### src/rtl/rgb_pwm_sequencer_pkg.sv
// Shared colour definitions for the RGB PWM sequencer: palette index type and duty codes.
// Latency: none (types, constants and a pure lookup function only).
// Backpressure: not applicable.
//
// Contents:
//   IDX_W        width of the palette index
//   color_e      palette index / sequencer state (IDX_OFF .. IDX_DIM_WHITE)
//   duty_code_e  symbolic duty level (OFF / HALF / FULL), mapped to a PWM width by the user
//   rgb_code_t   {r, g, b} duty codes for one palette entry
//   palette()    index -> rgb_code_t lookup
package rgb_pwm_sequencer_pkg;

   localparam int IDX_W = 3;

   typedef enum logic [IDX_W-1:0] {
      IDX_OFF       = 3'd0,
      IDX_RED       = 3'd1,
      IDX_GREEN     = 3'd2,
      IDX_BLUE      = 3'd3,
      IDX_YELLOW    = 3'd4,
      IDX_CYAN      = 3'd5,
      IDX_MAGENTA   = 3'd6,
      IDX_DIM_WHITE = 3'd7
   } color_e;

   typedef enum logic [1:0] {
      DUTY_OFF  = 2'd0,
      DUTY_HALF = 2'd1,
      DUTY_FULL = 2'd2
   } duty_code_e;

   typedef struct packed {
      duty_code_e r;
      duty_code_e g;
      duty_code_e b;
   } rgb_code_t;

   function automatic rgb_code_t palette(input color_e idx);
      rgb_code_t c;
      c = '{r: DUTY_OFF, g: DUTY_OFF, b: DUTY_OFF};
      case (idx)
         IDX_OFF:       c = '{r: DUTY_OFF,  g: DUTY_OFF,  b: DUTY_OFF };
         IDX_RED:       c = '{r: DUTY_FULL, g: DUTY_OFF,  b: DUTY_OFF };
         IDX_GREEN:     c = '{r: DUTY_OFF,  g: DUTY_FULL, b: DUTY_OFF };
         IDX_BLUE:      c = '{r: DUTY_OFF,  g: DUTY_OFF,  b: DUTY_FULL};
         IDX_YELLOW:    c = '{r: DUTY_FULL, g: DUTY_FULL, b: DUTY_OFF };
         IDX_CYAN:      c = '{r: DUTY_OFF,  g: DUTY_FULL, b: DUTY_FULL};
         IDX_MAGENTA:   c = '{r: DUTY_FULL, g: DUTY_OFF,  b: DUTY_FULL};
         IDX_DIM_WHITE: c = '{r: DUTY_HALF, g: DUTY_HALF, b: DUTY_HALF};
         default:       c = '{r: DUTY_OFF,  g: DUTY_OFF,  b: DUTY_OFF };
      endcase
      return c;
   endfunction

endpackage

### src/rtl/rgb_pwm_sequencer_debounce.sv
// Push-button conditioner: 2-FF synchronizer, stability-count debouncer, rising-edge pulse.
// Latency: rise_pulse fires DEBOUNCE_CYCLES+2 edges after raw_in settles high.
// Backpressure: none; the pulse is single-cycle and must be consumed on that edge.
//
// Ports:
//   CLK         system clock
//   RST_N       asynchronous active-low reset
//   raw_in      asynchronous, bouncy button level (active high)
//   rise_pulse  one-cycle strobe, asserted on the edge where the accepted level goes 0->1
module rgb_pwm_sequencer_debounce #(
   parameter int DEBOUNCE_CYCLES = 120000
) (
   input  logic CLK,
   input  logic RST_N,
   input  logic raw_in,
   output logic rise_pulse
);

   localparam int CNT_W = (DEBOUNCE_CYCLES > 2) ? $clog2(DEBOUNCE_CYCLES) : 1;

   logic             sync1_q;
   logic             sync2_q;
   logic             level_q;
   logic [CNT_W-1:0] cnt_q;
   logic             differ;
   logic             accept;

   // cnt_q holds how many consecutive synchronized samples have disagreed with
   // level_q so far; the sample that would make it DEBOUNCE_CYCLES flips the level.
   assign differ = (sync2_q != level_q);
   assign accept = differ && (cnt_q == CNT_W'(DEBOUNCE_CYCLES - 1));

   // Combinational so the consumer can act on the same edge the level rises.
   assign rise_pulse = accept && !level_q;

   always_ff @(posedge CLK or negedge RST_N) begin
      if (!RST_N) begin
         sync1_q <= 1'b0;
         sync2_q <= 1'b0;
         level_q <= 1'b0;
         cnt_q   <= '0;
      end else begin
         sync1_q <= raw_in;
         sync2_q <= sync1_q;
         if (!differ) begin
            cnt_q <= '0;
         end else if (accept) begin
            level_q <= ~level_q;
            cnt_q   <= '0;
         end else begin
            cnt_q <= cnt_q + 1'b1;
         end
      end
   end

endmodule

### src/rtl/rgb_pwm_sequencer.sv
// RGB LED colour mixer front end: debounced SW2 steps an 8-entry palette, palette duties PWM the LEDs.
// Latency: COLOR_IDX updates on the debounced rise; duty loads 1 edge later, LEDs follow 1 edge after that.
// Backpressure: none; every accepted press advances the palette, the PWM counter free-runs.
//
// Ports:
//   CLK        system clock
//   RST_N      asynchronous active-low reset (clears all state, LEDs off, index 0)
//   SW2        raw push-button, active high, asynchronous and bouncy
//   LED_R/G/B  registered PWM outputs, 1 = lit
//   COLOR_IDX  current palette index
//
// Build option: define AUTO_CYCLE_EN to also advance the palette every AUTO_PERIOD cycles;
// a press restarts that interval, and a press coinciding with the interval end advances once.
module rgb_pwm_sequencer
   import rgb_pwm_sequencer_pkg::*;
#(
   parameter int DEBOUNCE_CYCLES = 120000,
   parameter int PWM_BITS        = 8,
   parameter int AUTO_PERIOD     = 12000000
) (
   input  logic             CLK,
   input  logic             RST_N,
   input  logic             SW2,
   output logic             LED_R,
   output logic             LED_G,
   output logic             LED_B,
   output logic [IDX_W-1:0] COLOR_IDX
);

   // Elaboration-time parameter sanity checks.
   if (DEBOUNCE_CYCLES < 2) begin : g_chk_debounce
      $error("DEBOUNCE_CYCLES must be at least 2");
   end
   if (PWM_BITS < 1) begin : g_chk_pwm
      $error("PWM_BITS must be at least 1");
   end
   if (AUTO_PERIOD < 2) begin : g_chk_auto
      $error("AUTO_PERIOD must be at least 2");
   end

   color_e              state_q;
   color_e              state_d;
   logic                press;
   logic                advance;
   rgb_code_t           code;
   logic [PWM_BITS-1:0] pwm_cnt_q;
   logic [PWM_BITS-1:0] duty_r_q;
   logic [PWM_BITS-1:0] duty_g_q;
   logic [PWM_BITS-1:0] duty_b_q;

   function automatic logic [PWM_BITS-1:0] code_to_duty(input duty_code_e c);
      logic [PWM_BITS-1:0] d;
      d = '0;
      case (c)
         DUTY_FULL: d = '1;
         DUTY_HALF: d[PWM_BITS-1] = 1'b1;
         default:   d = '0;
      endcase
      return d;
   endfunction

   rgb_pwm_sequencer_debounce #(
      .DEBOUNCE_CYCLES(DEBOUNCE_CYCLES)
   ) u_debounce (
      .CLK        (CLK),
      .RST_N      (RST_N),
      .raw_in     (SW2),
      .rise_pulse (press)
   );

`ifdef AUTO_CYCLE_EN
   localparam int AUTO_W = $clog2(AUTO_PERIOD);

   logic [AUTO_W-1:0] auto_cnt_q;
   logic              auto_tc;

   assign auto_tc = (auto_cnt_q == AUTO_W'(AUTO_PERIOD - 1));
   // OR rather than add: a press on the terminal count still steps only once.
   assign advance = press | auto_tc;

   always_ff @(posedge CLK or negedge RST_N) begin
      if (!RST_N) begin
         auto_cnt_q <= '0;
      end else if (advance) begin
         auto_cnt_q <= '0;
      end else begin
         auto_cnt_q <= auto_cnt_q + 1'b1;
      end
   end
`else
   assign advance = press;
`endif

   // Sequencer: one state per palette entry, stepping in order and wrapping 7 -> 0.
   always_ff @(posedge CLK or negedge RST_N) begin
      if (!RST_N) begin
         state_q <= IDX_OFF;
      end else begin
         state_q <= state_d;
      end
   end

   always_comb begin
      state_d = state_q;
      if (advance) begin
         state_d = color_e'(state_q + 1'b1);
      end
   end

   assign COLOR_IDX = state_q;
   assign code      = palette(state_q);

   // Duty registers track the index one edge behind; the PWM counter is never
   // restarted, so a new colour takes effect from wherever the period currently is.
   always_ff @(posedge CLK or negedge RST_N) begin
      if (!RST_N) begin
         duty_r_q  <= '0;
         duty_g_q  <= '0;
         duty_b_q  <= '0;
         pwm_cnt_q <= '0;
         LED_R     <= 1'b0;
         LED_G     <= 1'b0;
         LED_B     <= 1'b0;
      end else begin
         duty_r_q  <= code_to_duty(code.r);
         duty_g_q  <= code_to_duty(code.g);
         duty_b_q  <= code_to_duty(code.b);
         pwm_cnt_q <= pwm_cnt_q + 1'b1;
         // FULL is forced on: pwm_cnt < FULL alone would drop one cycle per period.
         LED_R     <= (duty_r_q == '1) | (pwm_cnt_q < duty_r_q);
         LED_G     <= (duty_g_q == '1) | (pwm_cnt_q < duty_g_q);
         LED_B     <= (duty_b_q == '1) | (pwm_cnt_q < duty_b_q);
      end
   end

endmodule

### config.mk
export PLATFORM = ihp-sg13g2
export DESIGN_NAME = rgb_pwm_sequencer
export DESIGN_NICKNAME = d
export VERILOG_FILES = /design/src/rtl/rgb_pwm_sequencer_pkg.sv /design/src/rtl/rgb_pwm_sequencer_debounce.sv /design/src/rtl/rgb_pwm_sequencer.sv
export SDC_FILE = /design/constraint.sdc
export NUM_CORES = 1
export LEC_CHECK = 0
export BUFFER_PORTS_ARGS = -buffer_cell sg13g2_buf_2
export CAP_MARGIN = 20
export CORE_AREA = 25 25 105 92
export CTS_BUF_LIST = sg13g2_buf_4
export CTS_CLUSTER_SIZE = 5
export DETAILED_ROUTE_END_ITERATION = 8
export DIE_AREA = 0 0 130 117
export PLACE_DENSITY = 0.86
export SLEW_MARGIN = 20
export SYNTH_ARGS = -nofsm -noshare
export SYNTH_HDL_FRONTEND = slang
export SYNTH_SLANG_ARGS = --single-unit
### constraint.sdc
create_clock -name CLK -period 3.7 [get_ports CLK]
set_clock_uncertainty 0.2 [all_clocks]
set_input_delay 0.185 -clock CLK [delete_from_list [all_inputs] [get_ports CLK]]
set_output_delay 0.185 -clock CLK [all_outputs]
set_load 0.005 [all_outputs]
==> results of run 1 <==
-- cells by family after synthesis --
kind of cell	share of synthesized area
compound gates	0.02846
xor+xnor	0.1366
buf+inv	0.02504
flops	0.6147
mux	0.01138
simple gates	0.1838
-- through the flow --
stage	setup slack [ns]	cell area [µm²]	util	hold slack [ns]	total power, W
after floorplan	2.463	3188	-	-0.01642	0.0005954
after global placement	2.265	3304	0.6492	-0.01062	0.0006026
after detailed placement	2.180	3304	0.6492	-0.003420	0.0006035
after CTS	2.133	3467	0.6813	0.007403	0.0007795
after global routing	2.035	3467	0.6813	0.01486	0.0007955
final	2.132	3467	0.6813	0.006875	0.0007744
-- power by group through the flow --
stage	clock network [W]	registers, W	logic, W
finish	0.000176	0.000585	0.0000128
global route	0.000196	0.000585	0.0000144
CTS	0.000181	0.000585	0.0000130
detailed placement	0	0.000592	0.0000117
global placement	0	0.000591	0.0000112
floorplan	0	0.000592	0.00000383
-- metal layers --
| metal | GRT usage | share of wire |
|---|---|---|
| Metal3 | 0.06023 | 0.39 |
| Metal5 | 0 | 0 |
| Metal2 | 0.1051 | 0.58 |
| Metal4 | 0 | 0.032 |
-- layout by cell type (no fill, tap or decap) --
cell           count
buf_1             11
nor3_1             3
nand2_1            9
buf_4              9
nor4_1             8
inv_1              8
nand4_1            7
buf_2              8
and4_1             2
nand3_1            5
dfrbpq_1          40
nor2_1            25
mux2_1             2
xor2_1             8
o21ai_1            2
or4_1              2
xnor2_1           22
a21oi_1            8
nand2b_1           5
dlygate4sd3_1      2
-- worst register-to-register path, stage delays in order, from the launching register on --
cell and delay [ns]:
dfrbpq_1 0.24, nand4_1 0.25, or4_1 0.32, o21ai_1 0.29
nor2_1 0.10
-- synth_stat cells, drive strengths merged --
library cell  count  area share
nand2b            5       0.014
buf               5       0.011
nor2             25       0.057
a21oi             8       0.023
nor4              8       0.027
mux2              2       0.011
nor3              3      0.0085
or4               2      0.0091
nand4             7       0.024
xnor2            22        0.10
dfrbpq           40        0.61
xor2              8       0.036
o21ai             2      0.0057
nand3             5       0.014
inv               8       0.014
and4              2      0.0091
nand2             9       0.020
-- cell type report --
type | count | share of cell area
Sequential cell | 40 | 0.5651
Timing Repair Buffer | 21 | 0.05338
Multi-Input combinational cell | 108 | 0.3312
Inverter | 8 | 0.01256
Clock buffer | 9 | 0.03768
-- how the worst max path moves through the flow --
stage / start / endpoint / slack (ns)
after detailed placement: u_debounce.cnt_q[0]$_DFF_PN0_ / u_debounce.cnt_q[6]$_DFF_PN0_ / 2.18
after floorplan: u_debounce.cnt_q[0]$_DFF_PN0_ / u_debounce.cnt_q[10]$_DFF_PN0_ / 2.46
after global placement: u_debounce.cnt_q[0]$_DFF_PN0_ / u_debounce.cnt_q[7]$_DFF_PN0_ / 2.27
final: RST_N / LED_G$_DFF_PN0_ / 2.13
after CTS: RST_N / pwm_cnt_q[1]$_DFF_PN0_ / 2.13
after global routing: u_debounce.cnt_q[0]$_DFF_PN0_ / u_debounce.cnt_q[10]$_DFF_PN0_ / 2.04
-- registers in the layout (all words and copies together), names as in the netlist, 2 cells and up --
signal / cells
pwm_cnt_q: 8
u_debounce.cnt_q: 17
COLOR_IDX: 3
duty_b_q: 2
duty_g_q: 2
duty_r_q: 2
==> flow_summary_export.csv, run 1 <==
group,metric,value,unit
setup_path,reg2reg_from,"u_debounce.cnt_q[0]$_DFF_PN0_",
clock_tree,cts_max_path_buffers,2,
clock_tree,cts_tree,"done",
routing,routedWlPerCell,21.67,µm
min_path,hold_path_end,"u_debounce.sync2_q$_DFF_PN0_",
timing,finalHoldViolations,0,
cells_and_area,drive_above_1_share,0.09140,
synthesis,post_synth.cell_area_avg,19.80,µm²
timing,setup_violations,0,
synthesis,ys_seq_area_frac,0.6147,
power,irDropWorstVdd,0.001387,V
timing,worst_slew_pin_slew,0.3049,ns
floorplan,core,5089,µm²
setup_path,crit_path_frequent_cell,"buf_1",
clock_tree,cts.sinks,40,
setup_path,worstPathRequired,3.54,ns
floorplan,die_y,117,µm
routing,viasPerCell,6.145,
cells_and_area,fin_cells,186,
synthesis,syn_area,3188,µm²
floorplan,start_util,0.6264,
routing,wl,4030,µm
synthesis,netlist_instances,161,
clock_tree,post-cts-setup-buffers,0,
clock_tree,cts_hold_buf,2,
global_route,grt-ovfl-total,0,
floorplan,boundaryPins,9,
setup_path,reg2reg_slack,2.18,ns
power,power_per_cell_area,223.3,nW/µm²
global_route,grt_pass1_vias,1198,
cells_and_area,multi_input_area,1149,µm²
power,p_sw,0.00009808,W
cells_and_area,final.fill_count,225,
cells_and_area,area.growth.synth_to_final,8.765,%
cells_and_area,regArea,1960,µm²
setup_path,reg2reg_depth,4,
power,seqPwrFrac,0.756,
floorplan,die_w,130,µm
clock_tree,ctsResizeCount,0,
clock_tree,cts_buffers,9,
routing,wl_metal2,2330,µm
setup_path,worstSetupPathType,"input port to async pin",
global_route,antenna_found_initial,0,
clock_tree,h-tree-depth,3,
placement,gp_congestion,0.4635,
synthesis,yosysUniqueCellTypes,17,
floorplan,die_area,15210,µm²
synthesis,yosys_register_bits,40,
cells_and_area,nNetsFinal,191,
setup_path,worst-path-buf-inv,6,
setup_path,r2r-end,"u_debounce.cnt_q[10]$_DFF_PN0_",
synthesis,yosysWarnings,1,
placement,portBuffers,8,
timing,relSlewSlack,0.8784,
floorplan,row_count,17,
power,p_leak,118.7,nW
routing,firstDrtPassIters,5,
min_path,hp-start,"u_debounce.sync1_q$_DFF_PN0_",
timing,fanout_violations,0,
setup_path,startpoint_type,"input port",
placement,dp_hpwl,3095,µm
global_route,grt_max_degree,9,
routing,wl_metal3,1572,µm
routing,drc,0,
power,p_comb_frac,0.017,
timing,post-route-min-period,1.568,ns
timing,fmax,0.6377,GHz
global_route,grt_usage,0.03999,
power,internal_power,0.0006762,W
routing,drt-initial-drc-count,99,
placement,dp_cells,175,
setup_path,critPathSlowestCell,"dlygate4sd3_1",
setup_path,crit_cells,6,
setup_path,critPathTopFamily,"buffers and inverters",
status,status,"complete, no violations",
clock_tree,clk_pin_slew,0.04,ns
timing,drv_slew,0,
timing,final.period_utilization,0.4238,
min_path,whs_path_depth,0,
routing,wl_metal4,128,µm
routing,vias,1143,
clock_tree,cts_root_buf,"buf_4",
cells_and_area,antenna_cells,0,
synthesis,synthesis.nets,164,
power,clkPwrFrac,0.228,
clock_tree,clk_latency,0.22,ns
routing,antenna_left,0,
setup_path,cp_data_arrival_time,1.41,ns
setup_path,cpPeakStageDelay,0.34,ns
job,maxCapViolations,0,
timing,rsz0062_at_grt,"false",
setup_path,path_max_fanout,8,
min_path,hold_class,"flip-flop to flip-flop",
power,p_sw_frac,0.1266,
setup_path,crit_chain,"dlygate4sd3_1 > buf_2 > buf_1 > buf_1 > buf_1 > buf_1",
timing,setup-tns-final,0,ns
setup_path,cp-end-kind,"async pin",
global_route,grt_first_pass_wirelength,6861,µm
floorplan,taps,0,
No activity file was read; power rests on OpenSTA's default activity.
==> inputs of run 2 (changes only) <==
Settings changed: ABC_AREA set to 1, CORE_AREA 25 25 105 92 to 25 25 111 97, DIE_AREA 0 0 130 117 to 0 0 136 122, PLACE_DENSITY 0.86 to 0.76.
Clock period 3.7 ns to 1.4 ns, I/O delays scaled along.
==> flow_summary_export.csv, run 2 <==
group,metric,value,unit
placement,gp_congestion,0.4648,
status,status,"finished, violations left",
routing,viasPerCell,5.457,
routing,drc,0,
job,maxCapViolations,0,
cells_and_area,drive_above_1_share,0.2000,
floorplan,row_count,18,
clock_tree,cts.sinks,40,
clock_tree,cts_tree,"done",
global_route,grt_max_degree,9,
routing,routedWlPerCell,19.11,µm
global_route,antenna_found_initial,0,
routing,firstDrtPassIters,4,
synthesis,yosys_register_bits,40,
cells_and_area,fin_cells,230,
cells_and_area,final_common_cell,"dfrbpq_1",
min_path,hold_path_end,"LED_B$_DFF_PN0_",
setup_path,cp-end-kind,"flip-flop",
cells_and_area,final.fill_count,279,
timing,drv_slew,0,
placement,dp_hpwl,2939,µm
setup_path,startpoint_type,"flip-flop",
global_route,grt_pass1_vias,1255,
synthesis,synth_top_area_frac,0.6406,
setup_path,worstSetupPathType,"flip-flop to flip-flop",
clock_tree,cts_max_path_buffers,2,
floorplan,core,5813,µm²
cells_and_area,nNetsFinal,228,
floorplan,die_area,16590,µm²
cells_and_area,layout_common_cells,"dfrbpq_1, inv_1, buf_1, nor2_1, nand2_1",
setup_path,cp_data_arrival_time,1.45,ns
cells_and_area,area.growth.synth_to_final,20.76,%
synthesis,yosysWarnings,1,
cells_and_area,antenna_cells,0,
synthesis,synth_comb_area_leader,"simple AND/OR/NAND/NOR gates",
placement,placed_cell_area,3280,µm²
clock_tree,clk_pin_slew,0.04,ns
global_route,grt_usage,0.03849,
timing,worst_slack,-0.1382,ns
timing,relSlewSlack,0.9083,
clock_tree,cts_root_buf,"buf_4",
min_path,hold_class,"flip-flop to flip-flop",
synthesis,synth-xor-area-share,0.04745,
floorplan,start_util,0.5262,
setup_path,reg2reg_slack,-0.14,ns
placement,dp_cells,198,
synthesis,netlist_instances,170,
setup_path,worstPathRequired,1.31,ns
cells_and_area,largest_register,"u_debounce.cnt_q",
floorplan,boundaryPins,9,
floorplan,die_y,122,µm
timing,fmax,0.6501,GHz
routing,antenna_left,0,
timing,finalHoldViolations,0,
clock_tree,cts_buffers,9,
setup_path,path_max_fanout,5,
synthesis,yosys.area.top_type,"dfrbpq_1",
timing,rsz0062_at_grt,"true",
synthesis,post_synth.cell_area_avg,17.99,µm²
synthesis,yosys.area_share.simple,0.2206,
setup_path,reg2reg_from,"u_debounce.cnt_q[2]$_DFF_PN0_",
synthesis,synth.most_common_cell,"dfrbpq_1",
power,irDropWorstVdd,0.005352,V
synthesis,yosysUniqueCellTypes,20,
status,violations,"setup timing",
cells_and_area,largest_register_ff_count,17,
timing,worst_slew_pin_slew,0.2299,ns
routing,wl,4396,µm
setup_path,reg2reg_depth,9,
setup_path,r2r-end,"u_debounce.cnt_q[14]$_DFF_PN0_",
min_path,whs_path_depth,2,
power,power_per_cell_area,566.7,nW/µm²
synthesis,ys_seq_area_frac,0.6406,
timing,final.period_utilization,1.099,
floorplan,taps,0,
placement,portBuffers,8,
synthesis,syn_area,3059,µm²
synthesis,synth.area.top_cells,"dfrbpq_1, nor2_1, nand2_1, inv_1, nor3_1",
power,p_leak,155.4,nW
timing,setup_violations,8,
floorplan,die_w,136,µm
global_route,grt-ovfl-total,0,
min_path,hp-start,"duty_b_q[6]$_DFF_PN0_",
routing,vias,1255,
synthesis,yosys-top-cells-count,"dfrbpq_1, inv_1, nor2_1",
clock_tree,h-tree-depth,3,
timing,post-route-min-period,1.538,ns
timing,fanout_violations,0,
cells_and_area,post-route-util,0.6355,
synthesis,synth_compound_area_frac,0.03855,
synthesis,synth_ff_type,"dfrbpq_1",
global_route,grt_first_pass_wirelength,6955,µm
clock_tree,clk_latency,0.23,ns
synthesis,synthesis.nets,173,
synthesis,synthMuxAreaShare,0,
cells_and_area,fin_area,3694,µm²
routing,drt-initial-drc-count,76,
[run 2: worst max-delay path by stage]
stage                                             start                             end  slack [ns]  cells past startpoint
after CTS                 u_debounce.cnt_q[2]$_DFF_PN0_  u_debounce.cnt_q[15]$_DFF_PN0_       -0.08                      9
after global routing      u_debounce.cnt_q[2]$_DFF_PN0_  u_debounce.cnt_q[14]$_DFF_PN0_       -0.31                      9
after detailed placement  u_debounce.cnt_q[2]$_DFF_PN0_        COLOR_IDX[2]$_DFFE_PN0P_       -0.10                      9
final                     u_debounce.cnt_q[2]$_DFF_PN0_  u_debounce.cnt_q[14]$_DFF_PN0_       -0.14                      9
after global placement    u_debounce.cnt_q[2]$_DFF_PN0_  u_debounce.cnt_q[15]$_DFF_PN0_       -0.05                      9
after floorplan           u_debounce.cnt_q[2]$_DFF_PN0_  u_debounce.cnt_q[15]$_DFF_PN0_       -0.10                      9
[run 2: power breakdown]
group          switching (W)  internal (W)
combinational      0.0000272     0.0000164
clock               0.000257      0.000250
sequential        0.00000341       0.00154
[run 2: layout make-up]
type / instances / area, µm² / share of cell area
flip-flops and latches: 40 / 1963 / 0.5314
multi-input cells: 103 / 1003 / 0.2716
repair buffers: 45 / 391.9 / 0.1061
inverters: 26 / 166.9 / 0.04519
clock buffers: 9 / 130.6 / 0.03536
clock inverters: 7 / 38.10 / 0.01031
[run 2: through the flow]
step | setup WS [ns] | hold WS, ns | power (W) | setup TNS [ns]
after CTS | -0.08440 | 0.07060 | 0.002104 | -0.2200
final | -0.1382 | 0.06797 | 0.002094 | -0.7997
after global placement | -0.04923 | -0.03689 | 0.001596 | -0.1257
after detailed placement | -0.1042 | -0.03781 | 0.001597 | -0.5812
after global routing | -0.3119 | 0.07710 | 0.002160 | -2.339
after floorplan | -0.1044 | -0.09777 | 0.001572 | -0.2472
[run 2: logic make-up after synthesis]
kind of cell / after synthesis
AOI/OAI and AO/OA: 13
and+or+nand+nor: 80
DFF: 40
buffers and inverters: 27
xor gates and xnor gates: 10
[run 2: critical path, stage by stage (launching register included)]
cell and delay [ns]:
dfrbpq_2 0.22, inv_8 0.03, nor3_2 0.10, nand4_1 0.15, nor3_2 0.12, nand4_1 0.17
nor3_2 0.19, buf_1 0.11, o21ai_1 0.06, nor2_1 0.06
[run 2: routing by layer]
metal | up-vias | wire length [µm] | global-route usage
Metal5 | - | 0 | 0
Metal4 | 0 | 207 | 0.001139
Metal3 | 35 | 1642 | 0.05922
Metal2 | 530 | 2547 | 0.09849
Metal1 | 690 | - | -
[run 2: timing repair]
action / CTS / global route
pin swaps: 5 / 7
setup endpoints to repair: 11 / 17
gates resized for setup: 4 / 19
hold buffers: 3 / 0
setup buffers: 6 / 11
cloned: 0 / 0
endpoints found under the hold margin: 10 / 0
==> inputs of run 3 (changes only) <==
Settings changed: RECOVER_POWER set to 25.
==> flow_summary_export.csv, run 3 (synthesized netlist as in run 2, its figures left out) <==
group,metric,value,unit
clock_tree,clk_latency,0.23,ns
routing,antenna_left,0,
global_route,grt_first_pass_wirelength,6955,µm
power,p_leak,154.9,nW
clock_tree,cts_tree,"done",
min_path,whs_path_depth,2,
setup_path,r2r-end,"u_debounce.cnt_q[14]$_DFF_PN0_",
status,status,"finished, violations left",
setup_path,reg2reg_slack,-0.15,ns
cells_and_area,drive_above_1_share,0.1783,
placement,gp_congestion,0.4648,
global_route,grt-ovfl-total,0,
floorplan,start_util,0.5262,
timing,relSlewSlack,0.9070,
placement,dp_hpwl,2939,µm
status,violations,"setup timing",
setup_path,reg2reg_depth,9,
floorplan,boundaryPins,9,
cells_and_area,largest_register_ff_count,17,
cells_and_area,antenna_cells,0,
global_route,grt_usage,0.03849,
power,p_total,0.002092,W
global_route,grt_max_degree,9,
setup_path,path_max_fanout,5,
routing,routedWlPerCell,19.16,µm
cells_and_area,area.growth.synth_to_final,20.46,%
clock_tree,cts.sinks,40,
routing,firstDrtPassIters,4,
power,irDropWorstVdd,0.005659,V
floorplan,die_y,122,µm
clock_tree,cts_root_buf,"buf_4",
cells_and_area,nNetsFinal,228,
clock_tree,clk_pin_slew,0.04,ns
routing,viasPerCell,5.452,
cells_and_area,final_common_cell,"dfrbpq_1",
clock_tree,cts_max_path_buffers,2,
global_route,grt_pass1_vias,1255,
min_path,hp-start,"duty_b_q[6]$_DFF_PN0_",
timing,fmax,0.6468,GHz
setup_path,cp_data_arrival_time,1.45,ns
routing,vias,1254,
floorplan,core,5813,µm²
floorplan,taps,0,
job,maxCapViolations,0,
timing,fanout_violations,0,
timing,post-route-min-period,1.546,ns
global_route,antenna_found_initial,0,
timing,drv_slew,0,
routing,drc,0,
setup_path,cp-end-kind,"flip-flop",
setup_path,worstPathRequired,1.31,ns
min_path,hold_class,"flip-flop to flip-flop",
timing,worst_slew_pin_slew,0.2332,ns
routing,wl,4406,µm
floorplan,die_w,136,µm
timing,finalHoldViolations,0,
power,power_per_cell_area,567.7,nW/µm²
timing,setup_violations,8,
setup_path,startpoint_type,"flip-flop",
clock_tree,cts_buffers,9,
cells_and_area,fin_area,3685,µm²
timing,worst_slack,-0.1461,ns
setup_path,reg2reg_from,"u_debounce.cnt_q[2]$_DFF_PN0_",
floorplan,die_area,16590,µm²
clock_tree,h-tree-depth,3,
placement,portBuffers,8,
timing,rsz0062_at_grt,"true",
floorplan,row_count,18,
min_path,hold_path_end,"LED_B$_DFF_PN0_",
routing,drt-initial-drc-count,76,
placement,placed_cell_area,3280,µm²
setup_path,worstSetupPathType,"flip-flop to flip-flop",
cells_and_area,largest_register,"u_debounce.cnt_q",
timing,final.period_utilization,1.104,
cells_and_area,layout_common_cells,"dfrbpq_1, buf_1, inv_1, nor2_1, nand2_1",
==> run 3: cell type report <==
| cell class | instances | area (µm²) |
|---|---|---|
| Clock inverter | 7 | 38.10 |
| Inverter | 26 | 166.9 |
| Clock buffer | 9 | 130.6 |
| Timing Repair Buffer | 45 | 382.8 |
| Multi-Input combinational cell | 103 | 1003 |
| Fill cell | 282 | 2128 |
| Sequential cell | 40 | 1963 |
==> run 3: what timing repair did <==
item	in CTS	in global routing
endpoints found under the hold margin	10	0
resized for setup	4	19
hold buffers	3	0
cloned	0	0
setup buffers	6	11
setup endpoints to repair	11	17
pin swaps	5	7
==> run 3: worst max-delay path, stage by stage, from the launching register on <==
cell and delay, ns:
dfrbpq_2 0.22, inv_8 0.03, nor3_2 0.11, nand4_1 0.16, nor3_2 0.12, nand4_1 0.17
nor3_2 0.19, buf_1 0.11, o21ai_1 0.06, nor2_1 0.06
==> run 3: power by group <==
part	internal, W	switching [W]
sequential	0.00154	0.00000340
combinational	0.0000161	0.0000272
clock	0.000251	0.000256
==> run 3: routing by layer <==
metal	routed length [µm]	GRT usage
Metal5	0	0
Metal4	212	0.001139
Metal3	1650	0.05922
Metal2	2543	0.09849
==> run 3: how the worst max path moves through the flow <==
| stage | start | endpoint | slack (ns) |
|---|---|---|---|
| 2_1_floorplan | u_debounce.cnt_q[2]$_DFF_PN0_ | u_debounce.cnt_q[15]$_DFF_PN0_ | -0.10 |
| 3_3_place_gp | u_debounce.cnt_q[2]$_DFF_PN0_ | u_debounce.cnt_q[15]$_DFF_PN0_ | -0.05 |
| 3_5_place_dp | u_debounce.cnt_q[2]$_DFF_PN0_ | COLOR_IDX[2]$_DFFE_PN0P_ | -0.10 |
| 4_1_cts | u_debounce.cnt_q[2]$_DFF_PN0_ | u_debounce.cnt_q[15]$_DFF_PN0_ | -0.08 |
| 5_1_grt | u_debounce.cnt_q[2]$_DFF_PN0_ | u_debounce.cnt_q[14]$_DFF_PN0_ | -0.31 |
| 6_report | u_debounce.cnt_q[2]$_DFF_PN0_ | u_debounce.cnt_q[14]$_DFF_PN0_ | -0.15 |
==> run 3: metrics by stage <==
step                      hold slack [ns]  instances  setup TNS, ns  setup slack [ns]    util
after global routing              0.07710        230         -2.339           -0.3119  0.6339
after CTS                         0.07060        221        -0.2200          -0.08440  0.6124
after floorplan                  -0.09777        170        -0.2472           -0.1044       -
final                             0.06645        230        -0.8648           -0.1461  0.6339
after detailed placement         -0.03781        198        -0.5812           -0.1042  0.5643
after global placement           -0.03689        198        -0.1257          -0.04923  0.5643
